File: src/rtl/axi_lite_pkg.sv
// Shared AXI4-Lite constants: response encodings and strobe width.
package axi_lite_pkg;
    localparam logic [1:0] RESP_OKAY   = 2'b00;
    localparam logic [1:0] RESP_EXOKAY = 2'b01;
    localparam logic [1:0] RESP_SLVERR = 2'b10;
    localparam logic [1:0] RESP_DECERR = 2'b11;

    localparam int AXI_STRB_W = 4;
endpackage

File: src/rtl/axi_lite_if.sv
// AXI4-Lite five-channel bundle; master drives requests, slave drives responses.
interface axi_lite_if
    import axi_lite_pkg::*;
#(
    parameter int ADDR_W = 32,
    parameter int DATA_W = 32
);
    logic                  AWVALID;
    logic                  AWREADY;
    logic [ADDR_W-1:0]     AWADDR;
    logic [2:0]            AWPROT;
    logic                  WVALID;
    logic                  WREADY;
    logic [DATA_W-1:0]     WDATA;
    logic [AXI_STRB_W-1:0] WSTRB;
    logic                  BVALID;
    logic                  BREADY;
    logic [1:0]            BRESP;
    logic                  ARVALID;
    logic                  ARREADY;
    logic [ADDR_W-1:0]     ARADDR;
    logic [2:0]            ARPROT;
    logic                  RVALID;
    logic                  RREADY;
    logic [DATA_W-1:0]     RDATA;
    logic [1:0]            RRESP;

    modport master (
        output AWVALID, AWADDR, AWPROT, WVALID, WDATA, WSTRB, BREADY,
               ARVALID, ARADDR, ARPROT, RREADY,
        input  AWREADY, WREADY, BVALID, BRESP, ARREADY, RVALID, RDATA, RRESP
    );

    modport slave (
        input  AWVALID, AWADDR, AWPROT, WVALID, WDATA, WSTRB, BREADY,
               ARVALID, ARADDR, ARPROT, RREADY,
        output AWREADY, WREADY, BVALID, BRESP, ARREADY, RVALID, RDATA, RRESP
    );
endinterface

File: src/rtl/axi_lite_reg_bank.sv
// Register storage: one byte-strobed write port, one combinational read port,
// and the full contents exported flat.
module axi_lite_reg_bank
    import axi_lite_pkg::*;
#(
    parameter  int NUM_REGS = 8,
    parameter  int DATA_W   = 32,
    localparam int IDX_W    = $clog2(NUM_REGS)
) (
    input  logic                       clk,
    input  logic                       rst_n,
    input  logic                       we,
    input  logic [IDX_W-1:0]           wr_idx,
    input  logic [AXI_STRB_W-1:0]      wr_strb,
    input  logic [DATA_W-1:0]          wr_data,
    input  logic [IDX_W-1:0]           rd_idx,
    output logic [DATA_W-1:0]          rd_data,
    output logic [NUM_REGS*DATA_W-1:0] regs_flat
);
    logic [DATA_W-1:0] mem [NUM_REGS];

    // NOTE: this array is reset on purpose; software expects every control register to read 0 after reset.
    always_ff @(posedge clk or negedge rst_n) begin
        if (!rst_n) begin
            for (int i = 0; i < NUM_REGS; i++) mem[i] <= '0;
        end else if (we) begin
            for (int b = 0; b < AXI_STRB_W; b++) begin
                if (wr_strb[b]) mem[wr_idx][b*8 +: 8] <= wr_data[b*8 +: 8];
            end
        end
    end

    assign rd_data = mem[rd_idx];

    for (genvar i = 0; i < NUM_REGS; i++) begin : g_flat
        assign regs_flat[i*DATA_W +: DATA_W] = mem[i];
    end
endmodule

File: src/rtl/axi_lite_slave_regs.sv
// AXI4-Lite slave terminating all five channels into a bank of NUM_REGS
// 32-bit registers; write and read paths are fully independent.
module axi_lite_slave_regs
    import axi_lite_pkg::*;
#(
    parameter int ADDR_W   = 32,
    parameter int DATA_W   = 32,
    parameter int NUM_REGS = 8,
    parameter int ADDR_LSB = 2
) (
    input  logic                       ACLK,
    input  logic                       ARESETn,
    axi_lite_if.slave                  bus,
    output logic [NUM_REGS*DATA_W-1:0] regs_flat
);
    localparam int IDX_W = $clog2(NUM_REGS);

    function automatic logic in_range(input logic [ADDR_W-1:0] addr);
        return (addr >> (ADDR_LSB + IDX_W)) == '0;
    endfunction

    logic                  aw_held, w_held;
    logic [IDX_W-1:0]      aw_idx;
    logic                  aw_ok;
    logic [DATA_W-1:0]     w_data;
    logic [AXI_STRB_W-1:0] w_strb;
    logic                  bvalid;
    logic [1:0]            bresp;
    logic                  rvalid;
    logic [DATA_W-1:0]     rdata;
    logic [1:0]            rresp;
    logic [DATA_W-1:0]     rd_data;
    logic                  commit;
    logic                  unused_prot;

    assign unused_prot = ^{bus.AWPROT, bus.ARPROT};

    assign bus.AWREADY = !aw_held && !bvalid;
    assign bus.WREADY  = !w_held && !bvalid;
    assign bus.BVALID  = bvalid;
    assign bus.BRESP   = bresp;
    assign bus.ARREADY = !rvalid;
    assign bus.RVALID  = rvalid;
    assign bus.RDATA   = rdata;
    assign bus.RRESP   = rresp;

    assign commit = aw_held && w_held;

    // NOTE: sequential state uses non-blocking assignments so every flop samples pre-edge values.
    always_ff @(posedge ACLK or negedge ARESETn) begin
        if (!ARESETn) begin
            aw_held <= 1'b0;
            w_held  <= 1'b0;
            aw_idx  <= '0;
            aw_ok   <= 1'b0;
            w_data  <= '0;
            w_strb  <= '0;
            bvalid  <= 1'b0;
            bresp   <= RESP_OKAY;
        end else begin
            if (commit) begin
                aw_held <= 1'b0;
                w_held  <= 1'b0;
                bvalid  <= 1'b1;
                bresp   <= aw_ok ? RESP_OKAY : RESP_SLVERR;
            end else if (bvalid && bus.BREADY) begin
                bvalid <= 1'b0;
            end

            if (bus.AWVALID && bus.AWREADY) begin
                aw_held <= 1'b1;
                aw_idx  <= bus.AWADDR[ADDR_LSB +: IDX_W];
                aw_ok   <= in_range(bus.AWADDR);
            end
            if (bus.WVALID && bus.WREADY) begin
                w_held <= 1'b1;
                w_data <= bus.WDATA;
                w_strb <= bus.WSTRB;
            end
        end
    end

    // Read data comes from the pre-edge register contents, so a read sampled
    // on a commit edge returns the old value.
    always_ff @(posedge ACLK or negedge ARESETn) begin
        if (!ARESETn) begin
            rvalid <= 1'b0;
            rdata  <= '0;
            rresp  <= RESP_OKAY;
        end else if (bus.ARVALID && !rvalid) begin
            rvalid <= 1'b1;
            rdata  <= in_range(bus.ARADDR) ? rd_data : '0;
            rresp  <= in_range(bus.ARADDR) ? RESP_OKAY : RESP_SLVERR;
        end else if (rvalid && bus.RREADY) begin
            rvalid <= 1'b0;
        end
    end

    axi_lite_reg_bank #(
        .NUM_REGS (NUM_REGS),
        .DATA_W   (DATA_W)
    ) u_bank (
        .clk       (ACLK),
        .rst_n     (ARESETn),
        .we        (commit && aw_ok),
        .wr_idx    (aw_idx),
        .wr_strb   (w_strb),
        .wr_data   (w_data),
        .rd_idx    (bus.ARADDR[ADDR_LSB +: IDX_W]),
        .rd_data   (rd_data),
        .regs_flat (regs_flat)
    );
endmodule

File: src/flat_wrapper.sv
// flat-port wrapper written by rule: the top's interface ports become plain ports
module axi_lite_slave_regs_flat import axi_lite_pkg::*;
#(
    parameter int ADDR_W   = 32,
    parameter int DATA_W   = 32,
    parameter int NUM_REGS = 8,
    parameter int ADDR_LSB = 2
)
  (ACLK, ARESETn, regs_flat, bus_AWVALID, bus_AWADDR, bus_AWPROT, bus_WVALID, bus_WDATA, bus_WSTRB, bus_BREADY, bus_ARVALID, bus_ARADDR, bus_ARPROT, bus_RREADY, bus_AWREADY, bus_WREADY, bus_BVALID, bus_BRESP, bus_ARREADY, bus_RVALID, bus_RDATA, bus_RRESP);
  axi_lite_if #(.ADDR_W(ADDR_W), .DATA_W(DATA_W)) bus_i ();
  input  logic ACLK;
  input  logic ARESETn;
  output logic [NUM_REGS*DATA_W-1:0] regs_flat;
  input wire logic [$bits(bus_i.AWVALID)-1:0] bus_AWVALID;
  input wire logic [$bits(bus_i.AWADDR)-1:0] bus_AWADDR;
  input wire logic [$bits(bus_i.AWPROT)-1:0] bus_AWPROT;
  input wire logic [$bits(bus_i.WVALID)-1:0] bus_WVALID;
  input wire logic [$bits(bus_i.WDATA)-1:0] bus_WDATA;
  input wire logic [$bits(bus_i.WSTRB)-1:0] bus_WSTRB;
  input wire logic [$bits(bus_i.BREADY)-1:0] bus_BREADY;
  input wire logic [$bits(bus_i.ARVALID)-1:0] bus_ARVALID;
  input wire logic [$bits(bus_i.ARADDR)-1:0] bus_ARADDR;
  input wire logic [$bits(bus_i.ARPROT)-1:0] bus_ARPROT;
  input wire logic [$bits(bus_i.RREADY)-1:0] bus_RREADY;
  output wire logic [$bits(bus_i.AWREADY)-1:0] bus_AWREADY;
  output wire logic [$bits(bus_i.WREADY)-1:0] bus_WREADY;
  output wire logic [$bits(bus_i.BVALID)-1:0] bus_BVALID;
  output wire logic [$bits(bus_i.BRESP)-1:0] bus_BRESP;
  output wire logic [$bits(bus_i.ARREADY)-1:0] bus_ARREADY;
  output wire logic [$bits(bus_i.RVALID)-1:0] bus_RVALID;
  output wire logic [$bits(bus_i.RDATA)-1:0] bus_RDATA;
  output wire logic [$bits(bus_i.RRESP)-1:0] bus_RRESP;
  assign bus_i.AWVALID = bus_AWVALID;
  assign bus_i.AWADDR = bus_AWADDR;
  assign bus_i.AWPROT = bus_AWPROT;
  assign bus_i.WVALID = bus_WVALID;
  assign bus_i.WDATA = bus_WDATA;
  assign bus_i.WSTRB = bus_WSTRB;
  assign bus_i.BREADY = bus_BREADY;
  assign bus_i.ARVALID = bus_ARVALID;
  assign bus_i.ARADDR = bus_ARADDR;
  assign bus_i.ARPROT = bus_ARPROT;
  assign bus_i.RREADY = bus_RREADY;
  assign bus_AWREADY = bus_i.AWREADY;
  assign bus_WREADY = bus_i.WREADY;
  assign bus_BVALID = bus_i.BVALID;
  assign bus_BRESP = bus_i.BRESP;
  assign bus_ARREADY = bus_i.ARREADY;
  assign bus_RVALID = bus_i.RVALID;
  assign bus_RDATA = bus_i.RDATA;
  assign bus_RRESP = bus_i.RRESP;
  axi_lite_slave_regs #(.ADDR_W(ADDR_W), .DATA_W(DATA_W), .NUM_REGS(NUM_REGS), .ADDR_LSB(ADDR_LSB)) u_core (.ACLK(ACLK), .ARESETn(ARESETn), .bus(bus_i), .regs_flat(regs_flat));
endmodule
File: config.mk
export PLATFORM = asap7
export DESIGN_NAME = axi_lite_slave_regs_flat
export DESIGN_NICKNAME = d
export VERILOG_FILES = /design/src/rtl/axi_lite_pkg.sv /design/src/rtl/axi_lite_if.sv /design/src/rtl/axi_lite_reg_bank.sv /design/src/rtl/axi_lite_slave_regs.sv /design/src/flat_wrapper.sv
export SDC_FILE = /design/constraint.sdc
export NUM_CORES = 1
export LEC_CHECK = 0
export CORE_ASPECT_RATIO = 1.25
export CORE_UTILIZATION = 59
export CORNER = BC
export CTS_CLUSTER_DIAMETER = 20
export CTS_CLUSTER_SIZE = 16
export DETAILED_ROUTE_END_ITERATION = 10
export DONT_BUFFER_PORTS = 1
export GPL_ROUTABILITY_DRIVEN = 1
export GPL_TIMING_DRIVEN = 0
export PLACE_DENSITY = 0.85
export REMOVE_ABC_BUFFERS = 1
export SETUP_SLACK_MARGIN = 15.0
export SKIP_CTS_REPAIR_TIMING = 1
export SYNTH_ARGS = -nofsm -noshare
export SYNTH_HDL_FRONTEND = slang
export SYNTH_SLANG_ARGS = --single-unit
File: constraint.sdc
# times in ps, capacitances in fF
create_clock -name ACLK -period 280 [get_ports ACLK]
set_input_delay 28 -clock ACLK [delete_from_list [all_inputs] [get_ports ACLK]]
set_output_delay 28 -clock ACLK [all_outputs]
set_load 10 [all_outputs]
File: asap7_excerpts/config.mk
# Excerpt of asap7/config.mk
# The design's config.mk overrides what is set with ?=.
export DONT_USE_CELLS          = *x1p*_ASAP7* *xp*_ASAP7*
export DONT_USE_CELLS          += SDF* ICG*
export PLACE_DENSITY ?= 0.60
export MIN_ROUTING_LAYER       ?= M2
export MIN_CLK_ROUTING_LAYER   ?= M4
export MAX_ROUTING_LAYER       ?= M7
File: asap7_excerpts/tech.lef
# Excerpt of asap7/lef/asap7_tech_1x_201209.lef
LAYER M2
  TYPE ROUTING ;
  DIRECTION HORIZONTAL ;
  WIDTH 0.018 ;
  PITCH 0.045 0.036 ;
END M2
LAYER M3
  TYPE ROUTING ;
  DIRECTION VERTICAL ;
  PITCH 0.036 ;
  WIDTH 0.018 ;
END M3
LAYER M4
  TYPE ROUTING ;
  DIRECTION HORIZONTAL ;
  PITCH 0.048 ;
  WIDTH 0.024 ;
END M4
LAYER M5
  TYPE ROUTING ;
  DIRECTION VERTICAL ;
  PITCH 0.048 ;
  WIDTH 0.024 ;
END M5
LAYER M6
  TYPE ROUTING ;
  DIRECTION HORIZONTAL ;
  PITCH 0.064 ;
  WIDTH 0.032 ;
END M6
LAYER M7
  TYPE ROUTING ;
  DIRECTION VERTICAL ;
  PITCH 0.064 ;
  WIDTH 0.032 ;
  TYPE ROUTING ;
  DIRECTION VERTICAL ;
END M7
# Excerpt of asap7/lef/asap7sc7p5t_28_R_1x_220121a.lef
SITE asap7sc7p5t
  CLASS CORE ;
  SIZE 0.054 BY 0.270 ;
END asap7sc7p5t
File: asap7_excerpts/setRC.tcl
# Excerpt of asap7/setRC.tcl
# kohm/um and fF/um, for estimates until the routed wires are extracted.
set_layer_rc -layer M2 -resistance 4.62311E-02 -capacitance 1.84542E-01
set_layer_rc -layer M3 -resistance 3.63251E-02 -capacitance 1.53955E-01
set_layer_rc -layer M4 -resistance 2.03083E-02 -capacitance 1.89434E-01
set_layer_rc -layer M5 -resistance 1.93005E-02 -capacitance 1.71593E-01
set_layer_rc -layer M6 -resistance 1.18619E-02 -capacitance 1.76146E-01
set_layer_rc -layer M7 -resistance 1.25311E-02 -capacitance 1.47030E-01
set_wire_rc -signal -resistance 3.23151E-02 -capacitance 1.73323E-01
set_wire_rc -clock -resistance 5.13971E-02 -capacitance 1.44549E-01
File: asap7_excerpts/cells.lib
/* An excerpt, not the whole library; the values are those that the flow read. Cells: for some kinds
   of gate, the type with the most instances after synthesis of the first run. Some cells of the
   worst setup path after synthesis of the first run are included. Some of that path's arcs have
   their delay table, with only the index points near the path's slews and loads. Where several
   tables fit an arc's edges, the slowest sets its delay; tables that set no delay on this path are
   left out. The other tables are samples, cut to their first index points. All files have the units
   and conditions of the first. Everything else is left out. */
/* asap7/lib/NLDM/asap7sc7p5t_AO_RVT_FF_nldm_211120.lib.gz */
library (asap7sc7p5t_AO_RVT_FF_nldm_211120) {
  delay_model : table_lookup;
  capacitive_load_unit (1,ff);
  leakage_power_unit : "1pW";
  time_unit : "1ps";
  voltage_unit : "1V";
  nom_temperature : 0;
  nom_voltage : 0.77;
  operating_conditions (PVT_0P77V_0C) {
    process : 1;
    temperature : 0;
    voltage : 0.77;
  }
  lu_table_template (delay_template_7x7_x1) {
    variable_1 : input_net_transition;
    variable_2 : total_output_net_capacitance;
  }
  cell (AO32x1_ASAP7_75t_R) {
    area : 0.11664;
    pin (Y) {
      direction : output;
      function : "(A1 * A2 * A3) + (B1 * B2)";
      max_capacitance : 46.08;
      timing () {
        related_pin : "A1";
        timing_sense : positive_unate;
        timing_type : combinational;
        when : "(A2 * A3 * !B1 * !B2)";
        cell_rise (delay_template_7x7_x1) {
          index_1 ("10, 20, 40");
          index_2 ("0.72, 1.44");
          values ( \
            "17.8149, 20.3521", \
            "20.5428, 23.0684", \
            "24.3359, 26.8933" \
          );
        }
      }
    }
    pin (A1) {
      direction : input;
      capacitance : 0.555933;
    }
    pin (A2) {
      direction : input;
      capacitance : 0.469737;
    }
    pin (A3) {
      direction : input;
      capacitance : 0.517448;
    }
    pin (B1) {
      direction : input;
      capacitance : 0.485909;
    }
    pin (B2) {
      direction : input;
      capacitance : 0.443089;
    }
  }
}
/* asap7/lib/NLDM/asap7sc7p5t_INVBUF_RVT_FF_nldm_220122.lib.gz */
library (asap7sc7p5t_INVBUF_RVT_FF_nldm_211120) {
  lu_table_template (delay_template_7x7_x1) {
    variable_1 : input_net_transition;
    variable_2 : total_output_net_capacitance;
  }
  cell (BUFx2_ASAP7_75t_R) {
    area : 0.0729;
    pin (Y) {
      direction : output;
      function : "A";
      max_capacitance : 92.16;
      timing () {
        related_pin : "A";
        timing_sense : positive_unate;
        timing_type : combinational;
        cell_rise (delay_template_7x7_x1) {
          index_1 ("20, 40");
          index_2 ("2.88, 5.76, 11.52");
          values ( \
            "19.4002, 23.4934, 31.2509", \
            "23.184, 27.2907, 35.1222" \
          );
        }
      }
    }
    pin (A) {
      direction : input;
      capacitance : 0.577042;
    }
  }
  cell (INVx1_ASAP7_75t_R) {
    area : 0.04374;
    leakage_power () {
      value : 32.6162;
    }
    pin (Y) {
      direction : output;
      function : "!A";
      max_capacitance : 46.08;
    }
    pin (A) {
      direction : input;
      capacitance : 0.683716;
    }
  }
}
/* asap7/lib/NLDM/asap7sc7p5t_SIMPLE_RVT_FF_nldm_211120.lib.gz */
library (asap7sc7p5t_SIMPLE_RVT_FF_nldm_250407) {
  lu_table_template (delay_template_7x7) {
    variable_1 : input_net_transition;
    variable_2 : total_output_net_capacitance;
  }
  power_lut_template (power_template_7x7) {
    variable_1 : input_transition_time;
    variable_2 : total_output_net_capacitance;
  }
  cell (NAND2x1_ASAP7_75t_R) {
    area : 0.08748;
    cell_leakage_power : 73.0228;
    leakage_power () {
      value : 73.0228;
    }
    pin (Y) {
      direction : output;
      function : "(!A) + (!B)";
      max_capacitance : 46.08;
      timing () {
        related_pin : "A";
        timing_sense : negative_unate;
        timing_type : combinational;
        cell_fall (delay_template_7x7) {
          index_1 ("20, 40, 80, 160");
          index_2 ("1.44, 2.88, 5.76, 11.52");
          values ( \
            "9.55224, 12.9468, 19.0134, 30.6546", \
            "11.3913, 15.4823, 22.4075, 34.6387", \
            "13.2663, 18.6856, 27.2252, 41.2865", \
            "14.2916, 21.6946, 33.1222, 50.7565" \
          );
        }
      }
      internal_power () {
        related_pin : "B";
        rise_power (power_template_7x7) {
          index_1 ("5, 10, 20");
          index_2 ("0.72, 1.44, 2.88");
          values ( \
            "0.258992, 0.283162, 0.305277", \
            "0.236216, 0.257186, 0.281577", \
            "0.228164, 0.240709, 0.257539" \
          );
        }
      }
    }
    pin (A) {
      direction : input;
      capacitance : 1.07898;
    }
    pin (B) {
      direction : input;
      capacitance : 1.08055;
    }
  }
  cell (NOR3x1_ASAP7_75t_R) {
    area : 0.16038;
    pin (Y) {
      direction : output;
      function : "(!A * !B * !C)";
      max_capacitance : 46.08;
      timing () {
        related_pin : "A";
        timing_sense : negative_unate;
        timing_type : combinational;
        cell_rise (delay_template_7x7) {
          index_1 ("10, 20, 40");
          index_2 ("1.44, 2.88, 5.76");
          values ( \
            "9.92119, 13.8058, 21.4021", \
            "12.2477, 16.7024, 24.3232", \
            "15.2238, 20.8781, 30.1026" \
          );
        }
      }
    }
    pin (A) {
      direction : input;
      capacitance : 1.43523;
    }
    pin (B) {
      direction : input;
      capacitance : 1.39649;
    }
    pin (C) {
      direction : input;
      capacitance : 1.3572;
    }
  }
  cell (OR4x1_ASAP7_75t_R) {
    area : 0.10206;
    pin (Y) {
      direction : output;
      function : "(A) + (B) + (C) + (D)";
      max_capacitance : 46.08;
      timing () {
        related_pin : "C";
        timing_sense : positive_unate;
        timing_type : combinational;
        cell_fall (delay_template_7x7) {
          index_1 ("20, 40");
          index_2 ("0.72, 1.44, 2.88");
          values ( \
            "27.6714, 30.5369, 35.2469", \
            "30.6466, 33.6204, 38.3894" \
          );
        }
      }
    }
    pin (A) {
      direction : input;
      capacitance : 0.65693;
    }
    pin (B) {
      direction : input;
      capacitance : 0.613645;
    }
    pin (C) {
      direction : input;
      capacitance : 0.612334;
    }
    pin (D) {
      direction : input;
      capacitance : 0.630443;
    }
  }
}
/* asap7/lib/NLDM/asap7sc7p5t_SEQ_RVT_FF_nldm_220123.lib */
library (asap7sc7p5t_SEQ_RVT_FF_nldm_220123) {
  lu_table_template (delay_template_7x7) {
    variable_1 : input_net_transition;
    variable_2 : total_output_net_capacitance;
  }
  power_lut_template (passive_power_template_7x1) {
    variable_1 : input_transition_time;
  }
  cell (DFFASRHQNx1_ASAP7_75t_R) {
    area : 0.37908;
    leakage_power () {
      value : 190.671;
    }
    pin (QN) {
      direction : output;
      function : "IQN";
      max_capacitance : 46.08;
      timing () {
        related_pin : "CLK";
        timing_sense : non_unate;
        timing_type : rising_edge;
        cell_rise (delay_template_7x7) {
          index_1 ("5, 10");
          index_2 ("5.76, 11.52, 23.04, 46.08");
          values ( \
            "55.9834, 72.4464, 103.23, 163.707", \
            "57.5094, 74.0094, 104.727, 165.441" \
          );
        }
      }
    }
    pin (CLK) {
      direction : input;
      capacitance : 0.503152;
      internal_power () {
        when : "(!D * !RESETN * !SETN * !QN)";
        rise_power (passive_power_template_7x1) {
          index_1 ("5, 10");
          values ( \
            "0.3345, 0.32966" \
          );
        }
      }
    }
    pin (D) {
      direction : input;
      capacitance : 0.623429;
    }
    pin (RESETN) {
      direction : input;
      capacitance : 0.802909;
    }
    pin (SETN) {
      direction : input;
      capacitance : 1.16446;
    }
    ff (IQN,IQNN) {
      clear : "!SETN";
      clocked_on : "CLK";
      next_state : "!D";
      preset : "!RESETN";
    }
  }
}
Cells and area after synthesis of the first run, for the excerpt's cell types
Instances and area: NAND2x1 (count 354, area 30.968 µm²); INVx1 (count 336, area 14.697 µm²); DFFASRHQNx1 (count 334, area 126.613 µm²); BUFx2 (count 88, area 6.415 µm²); AO32x1 (count 32, area 3.732 µm²); OR4x1 (count 21, area 2.143 µm²); NOR3x1 (count 2, area 0.321 µm²); types not in the excerpt (25) (count 675, area 74.241 µm²); total (count 1842, area 259.130 µm²).

Slew, load and delay along the worst setup path after synthesis of the first run
No wires, ideal clock.

Kind: register to register. Launch clock arrival: 0.0 ps.

Arcs: DFFASRHQNx1 (pins CLK to QN, edge in and out rise to rise, input slew 0.0 ps, fanout 3, load capacitance 11.76 fF, cell delay 71.5 ps); NAND2x1 (pins A to Y, edge in and out rise to fall, input slew 77.7 ps, fanout 7, load capacitance 3.80 fF, cell delay 21.2 ps); OR4x1 (pins C to Y, edge in and out fall to fall, input slew 28.9 ps, fanout 1, load capacitance 1.43 fF, cell delay 31.9 ps); NOR3x1 (pins A to Y, edge in and out fall to rise, input slew 13.9 ps, fanout 6, load capacitance 3.35 fF, cell delay 16.2 ps); BUFx2 (pins A to Y, edge in and out rise to rise, input slew 26.2 ps, fanout 10, load capacitance 6.20 fF, cell delay 25.3 ps); AO32x1 (pins A1 to Y, edge in and out rise to rise, input slew 21.6 ps, fanout 1, load capacitance 0.62 fF, cell delay 20.5 ps).

Arrival: 186.5 ps. Data required time: 265.0 ps. Setup slack: 78.5 ps.

==> reports/qor.yml, run 1 <==
outcome:
  status: "finished, violations left"
  violations: "slew limit, setup timing"
finish:
  fillCellCount: 1944
  stdcell_count: 2428
  drive_gt1_share_pct: 29.17
  antenna_cells: 0
  mostFrequentLayoutCells: "354 x NAND2x1, 336 x INVx1, 334 x DFFASRHQNx1, 334 x TIEHIx1, 258 x OA21x2"
  layout_commonest_cell: "NAND2x1"
  layout.nets: 2369
  syn2layout_area_growth_pct: 11.34
sta:
  setup_viol: 7
  clock_skew_ps: 6.953
  max_slew_margin_pct: -82.84
  rsz0062_at_grt: "no"
  period_minus_slack_ps: 296.1
  holdWs_ps: 3.925
  report.final.slew_viol_count: 192
  post-route-period-util_pct: 105.8
  setup_ws_ps: -16.12
  tightest_slew_ps: 585.1
  hold_violations: 0
  fmax_mhz: 3377
  setup_tns_ps: -62.86
worst_setup_path:
  reg2regPathDepth: 4
  crit_family: "compound AO/OA/AOI/OAI gates"
  startpoint_type: "primary input"
  cp_max_fo: 256
  crit_required_ps: 341
  cp.arrival_ps: 358
  path_buf_inv: 0
  r2r_end: "u_core.u_bank.regs_flat[26]"
  r2r_setup_slack_ps: 24
  max_stage_delay_ps: 99
  crit_chain: "OA211x2, OR3x1, AO32x1"
  r2r-start: "u_core.aw_ok"
  path_class: "in -> reg"
  critPathCaptureType: "register"
  crit_slowest_cell: "OA211x2"
pwr:
  power_switching_mw: 1.973
  p_leak_nw: 147.8
  switching_share_pct: 41.15
  internal_power_mw: 2.821
  comb_power_share_pct: 33.1
  pwr-share-clk_pct: 29.5
  sequentialPowerShare_pct: 37.4
  ir_worst_vdd_uv: 6996
  power_density_nw_per_um2: 16610
  power.total_mw: 4.794
floorplan:
  die_area_um2: 527.5
  ios: 410
  coreArea_um2: 433.8
  row_count: 86
  start_util_pct: 59.73
  die_w_um: 20.74
  die_y_um: 25.43
clocking:
  cts_buffer_depth: 3
  cts_tree: "done"
  cts_max_level: 1
  clock-sinks: 334
  clk_pin_slew_ps: 11
  cts_buffers: 24
  insertion_delay_ps: 70
  clock-root-buffer: "BUFx8"
routing:
  vias_per_cell: 7.770
  avgRoutedWirePerCell_um: 2.712
  drt_iter0_drc: 406
  drt_wl_total_um: 6585
  firstDrtPassIters: 4
  vias: 18870
  final_antenna_net_count: 0
  drc: 0
worst_hold_path:
  holdCritPathClass: "in -> reg"
  holdPathStages: 5
  hold_end: "u_core.w_data[10]"
  worstHoldStart: "bus_WDATA[10]"
placement:
  place.port_buffers: 0
  dp_hpwl_um: 4061
  gp_congestion: 0.5851
  placed_cells: 2199
global_routing:
  grt.total_usage_pct: 13.65
  overflow: 0
  grt_max_degree: 335
  grt_pass1_vias: 15520
  grt_pass1_wl_um: 9045
synth:
  syn-cell-area_um2: 259.1
  avgSynthCellArea_um2: 0.1407
  synth_warnings: 1
  synth_top_area_cell: "DFFASRHQNx1"
  ys_ff_latch: 334
  ys_seq_area_share_pct: 48.86
  synth_top_area_share_pct: 48.86
  yosysUniqueCellTypes: 32
  synthTopCellsByArea: "DFFASRHQNx1 49%, NAND2x1 12%, OA21x2 10%"
  syn_inst: 1842
job:
  max-cap-violations: 0
layer usage:
| metal | vias to the layer above | routed length (µm) | track usage, % |
|---|---|---|---|
| M1 | 6395 | - | - |
| M4 | 269 | 1140 | 5.005 |
| M3 | 1958 | 3355 | 29.23 |
| M2 | 10240 | 1827 | 29.05 |
| M6 | 0 | 0 | 0 |
| M7 | - | 0 | 0 |
| M5 | 2 | 262 | 3.592 |
metrics by stage:
stage / worst slack [ps] / utilization [%] / area [µm²]
3_5_place_dp: -89.68 / 60.93 / 264.3
2_1_floorplan: -37.78 / - / 258.1
3_3_place_gp: -112.7 / 60.66 / 263.2
6_report: -16.12 / 66.50 / 288.5
5_1_grt: 16.43 / 66.50 / 288.5
4_1_cts: -98.19 / 62.72 / 272.1
sequential cells by signal, indices dropped and copies added (netlist names):
| name | cells |
|---|---|
| u_core.aw_held | 1 |
| u_core.aw_idx | 3 |
| u_core.aw_ok | 1 |
| u_core.bus.BRESP | 1 |
| u_core.bus.BVALID | 1 |
| u_core.bus.RDATA | 32 |
| u_core.bus.RRESP | 1 |
| u_core.bus.RVALID | 1 |
| u_core.u_bank.regs_flat | 256 |
| u_core.w_data | 32 |
| u_core.w_held | 1 |
| u_core.w_strb | 4 |
power groups by stage:
stage / Sequential [mW] / Clock [mW] / Combinational, mW
floorplan: 1.80 / 0 / 1.09
global placement: 1.85 / 0 / 1.20
detailed placement: 1.86 / 0 / 1.20
CTS: 1.83 / 1.41 / 1.21
global route: 1.81 / 1.46 / 1.63
finish: 1.79 / 1.42 / 1.59
cells in the mapped netlist:
master	number
OR4x1	21
AND2x2	5
OR3x2	1
DFFASRHQNx1	334
BUFx2	88
OR3x4	7
AO32x1	32
AND5x2	16
BUFx6f	29
OR2x2	1
BUFx3	19
OR5x1	5
NOR2x2	4
OR3x1	95
OA211x2	128
BUFx12f	9
NOR3x1	2
BUFx4f	7
TIELOx1	1
NOR2x1	39
NAND2x1	354
NOR3x2	1
AOI21x1	1
BUFx5	1
AO21x1	42
OR2x6	1
AND3x1	2
OA21x2	258
INVx1	336
OAI21x1	1
TIEHIx1	1
INVx2	1
cells by family after synthesis:
group / Yosys count / synth area share, %
buf+inv: 490 / 11.71
simple gates: 554 / 20.52
flops: 334 / 48.86
compound gates: 462 / 18.87
other cells: 2 / 0.03376
final cells by class:
| class | count | area [µm²] | area share, % |
|---|---|---|---|
| timing repair buffer | 204 | 16.88 | 5.852 |
| clock buffer | 26 | 7.757 | 2.688 |
| tie | 336 | 14.70 | 5.094 |
| inverter | 337 | 14.76 | 5.114 |
| multi-input combinational | 1019 | 102.8 | 35.63 |
| tap | 172 | 5.016 | 1.738 |
| sequential | 334 | 126.6 | 43.89 |
how the worst max path moves through the flow:
stage | cells past startpoint | end | slack [ps] | start
2_1_floorplan | 3 | u_core.w_data[0] | -38 | u_core.w_held
6_report | 3 | u_core.bus.RDATA[2] | -16 | bus_ARADDR[4]
3_3_place_gp | 3 | u_core.w_data[31] | -113 | u_core.w_held
5_1_grt | 4 | u_core.u_bank.regs_flat[28] | 16 | u_core.aw_ok
4_1_cts | 4 | u_core.bus.RDATA[16] | -98 | u_core.bus.RVALID
3_5_place_dp | 4 | u_core.bus.RDATA[8] | -90 | u_core.bus.RVALID
tightest hold or removal path, delay by kind of cell:
kind	cells	cell delay, ps
buffers and inverters	4	47
AO/OA/AOI/OAI	1	13
Power figures use the tool's default switching activity.
==> inputs of run 2 (changes only) <==
--- a/config.mk
+++ b/config.mk
@@ -6,7 +6,7 @@
 export NUM_CORES = 1
 export LEC_CHECK = 0
 export CORE_ASPECT_RATIO = 1.25
-export CORE_UTILIZATION = 59
+export CORE_UTILIZATION = 55
 export CORNER = BC
 export CTS_CLUSTER_DIAMETER = 20
 export CTS_CLUSTER_SIZE = 16
@@ -14,7 +14,7 @@
 export DONT_BUFFER_PORTS = 1
 export GPL_ROUTABILITY_DRIVEN = 1
 export GPL_TIMING_DRIVEN = 0
-export PLACE_DENSITY = 0.85
+export PLACE_DENSITY = 0.81
 export REMOVE_ABC_BUFFERS = 1
 export SETUP_SLACK_MARGIN = 15.0
 export SKIP_CTS_REPAIR_TIMING = 1
==> run 2 against run 1 <==
- sequential power barely moved
- register-to-register slack lost 4 ps
- core utilization decreased by 4.1 points
- the flow still finishes with violations (slew limit, setup timing)
- first-iteration DRC count fell by 7.4%
- power is 0.95% higher
- setup slack improved by 16 ps
- critical path depth up 2
- final cell count increased by 0.74%
- worst hold slack worse by 1.2 ps
==> reports/qor.yml, run 2 (same netlist as run 1, synthesis figures left out) <==
outcome:
  status: "finished, violations left"
  violations: "slew limit, setup timing"
global_routing:
  grt_max_degree: 335
  grt.total_usage_pct: 13.00
  grt_pass1_wl_um: 9159
  grt_pass1_vias: 15550
  overflow: 0
pwr:
  power_density_nw_per_um2: 16640
  power.total_mw: 4.839
  p_leak_nw: 150.7
  ir_worst_vdd_uv: 5761
clocking:
  cts_buffers: 24
  insertion_delay_ps: 71
  clock-root-buffer: "BUFx8"
  cts_max_level: 1
  cts_tree: "done"
  cts_buffer_depth: 3
  clk_pin_slew_ps: 11
  clock-sinks: 334
routing:
  vias: 18970
  routed.top_layer: "M5"
  drt-m2-wl_um: 1957
  wl_m4_um: 1084
  avgRoutedWirePerCell_um: 2.736
  wl_m3_um: 3407
  firstDrtPassIters: 4
  drt_wl_total_um: 6693
  drt_iter0_drc: 376
  final_antenna_net_count: 0
  drc: 0
  vias_per_cell: 7.755
sta:
  rsz0062_at_grt: "no"
  tightest_slew_ps: 346.9
  report.final.slew_viol_count: 75
  hold_violations: 0
  period_minus_slack_ps: 280.4
  post-route-period-util_pct: 100.2
  setup_ws_ps: -0.4320
  setup_tns_ps: -0.4320
  holdWs_ps: 2.752
  fmax_mhz: 3566
  clock_skew_ps: 7.598
  max_slew_margin_pct: -8.413
  setup_viol: 1
finish:
  mostFrequentLayoutCells: "354 x NAND2x1, 336 x INVx1, 334 x DFFASRHQNx1, 334 x TIEHIx1, 258 x OA21x2"
  largest_register_ff_count: 256
  drive_gt1_share_pct: 29.63
  antenna_cells: 0
  syn2layout_area_growth_pct: 12.20
  fillCellCount: 2159
  layout.nets: 2381
  stdcell_count: 2446
  layout_commonest_cell: "NAND2x1"
worst_setup_path:
  path_class: "in -> reg"
  cp.arrival_ps: 341
  r2r_setup_slack_ps: 20
  cp_max_fo: 142
  critPathCaptureType: "register"
  crit_required_ps: 341
  startpoint_type: "primary input"
floorplan:
  start_util_pct: 55.63
  row_count: 89
  die_w_um: 21.41
  ios: 410
  die_area_um2: 562.5
  coreArea_um2: 465.8
  die_y_um: 26.27
placement:
  place_ws_ps: -97.84
  placed_cells: 2205
  gp_congestion: 0.5763
  place.port_buffers: 0
  dp_hpwl_um: 4131
job:
  max-cap-violations: 0
worst_hold_path:
  holdCritPathClass: "in -> async"
## run 2: area by class of cell
cell class / instances / area (µm²) / share of cell area (%)
clock buffer: 26 / 7.757 / 2.668
sequential: 334 / 126.6 / 43.55
timing repair buffer: 217 / 19.06 / 6.554
inverter: 337 / 14.76 / 5.075
multi-input combinational: 1018 / 102.7 / 35.32
tie: 336 / 14.70 / 5.055
tap: 178 / 5.190 / 1.785
## run 2: stage by stage
stage,utilization (%),area [µm²]
after CTS,58.45,272.3
after floorplan,-,258.1
after global placement,56.53,263.3
final,62.41,290.8
after detailed placement,56.78,264.5
after global routing,62.41,290.8
## run 2: path summary, 6_finish.rpt
check                                    start                            to  depth (start not counted)
setup reg to reg              u_core.aw_idx[0]  u_core.u_bank.regs_flat[191]                          5
max in group asynchronous              ARESETn           u_core.bus.RDATA[3]                          3
hold / removal                         ARESETn   u_core.u_bank.regs_flat[45]                          3
min in group ACLK                 bus_WDATA[3]              u_core.w_data[3]                          5
hold reg to reg            u_core.bus.RRESP[1]           u_core.bus.RRESP[1]                          1
setup / recovery                 bus_ARADDR[4]           u_core.bus.RDATA[4]                          5
## run 2: where the power goes
part	total [mW]	leakage, nW	internal, mW	switching, mW
logic	1.63	109	0.616	1.02
registers	1.79	34.2	1.43	0.360
clock network	1.41	7.78	0.784	0.631
total	4.84	151	2.83	2.01
## run 2: critical path: stages
cell	delay (ps)
BUFx24	24
BUFx24	42
OA211x2	71
OR3x1	24
AO32x1	24
## run 2: layer usage
metal  vias to the layer above  GRT usage (%)
M7                           -              0
M3                        1839          27.01
M2                       10440          28.67
M1                        6415              -
M5                           0          3.307
M4                         272          4.841
M6                           0              0
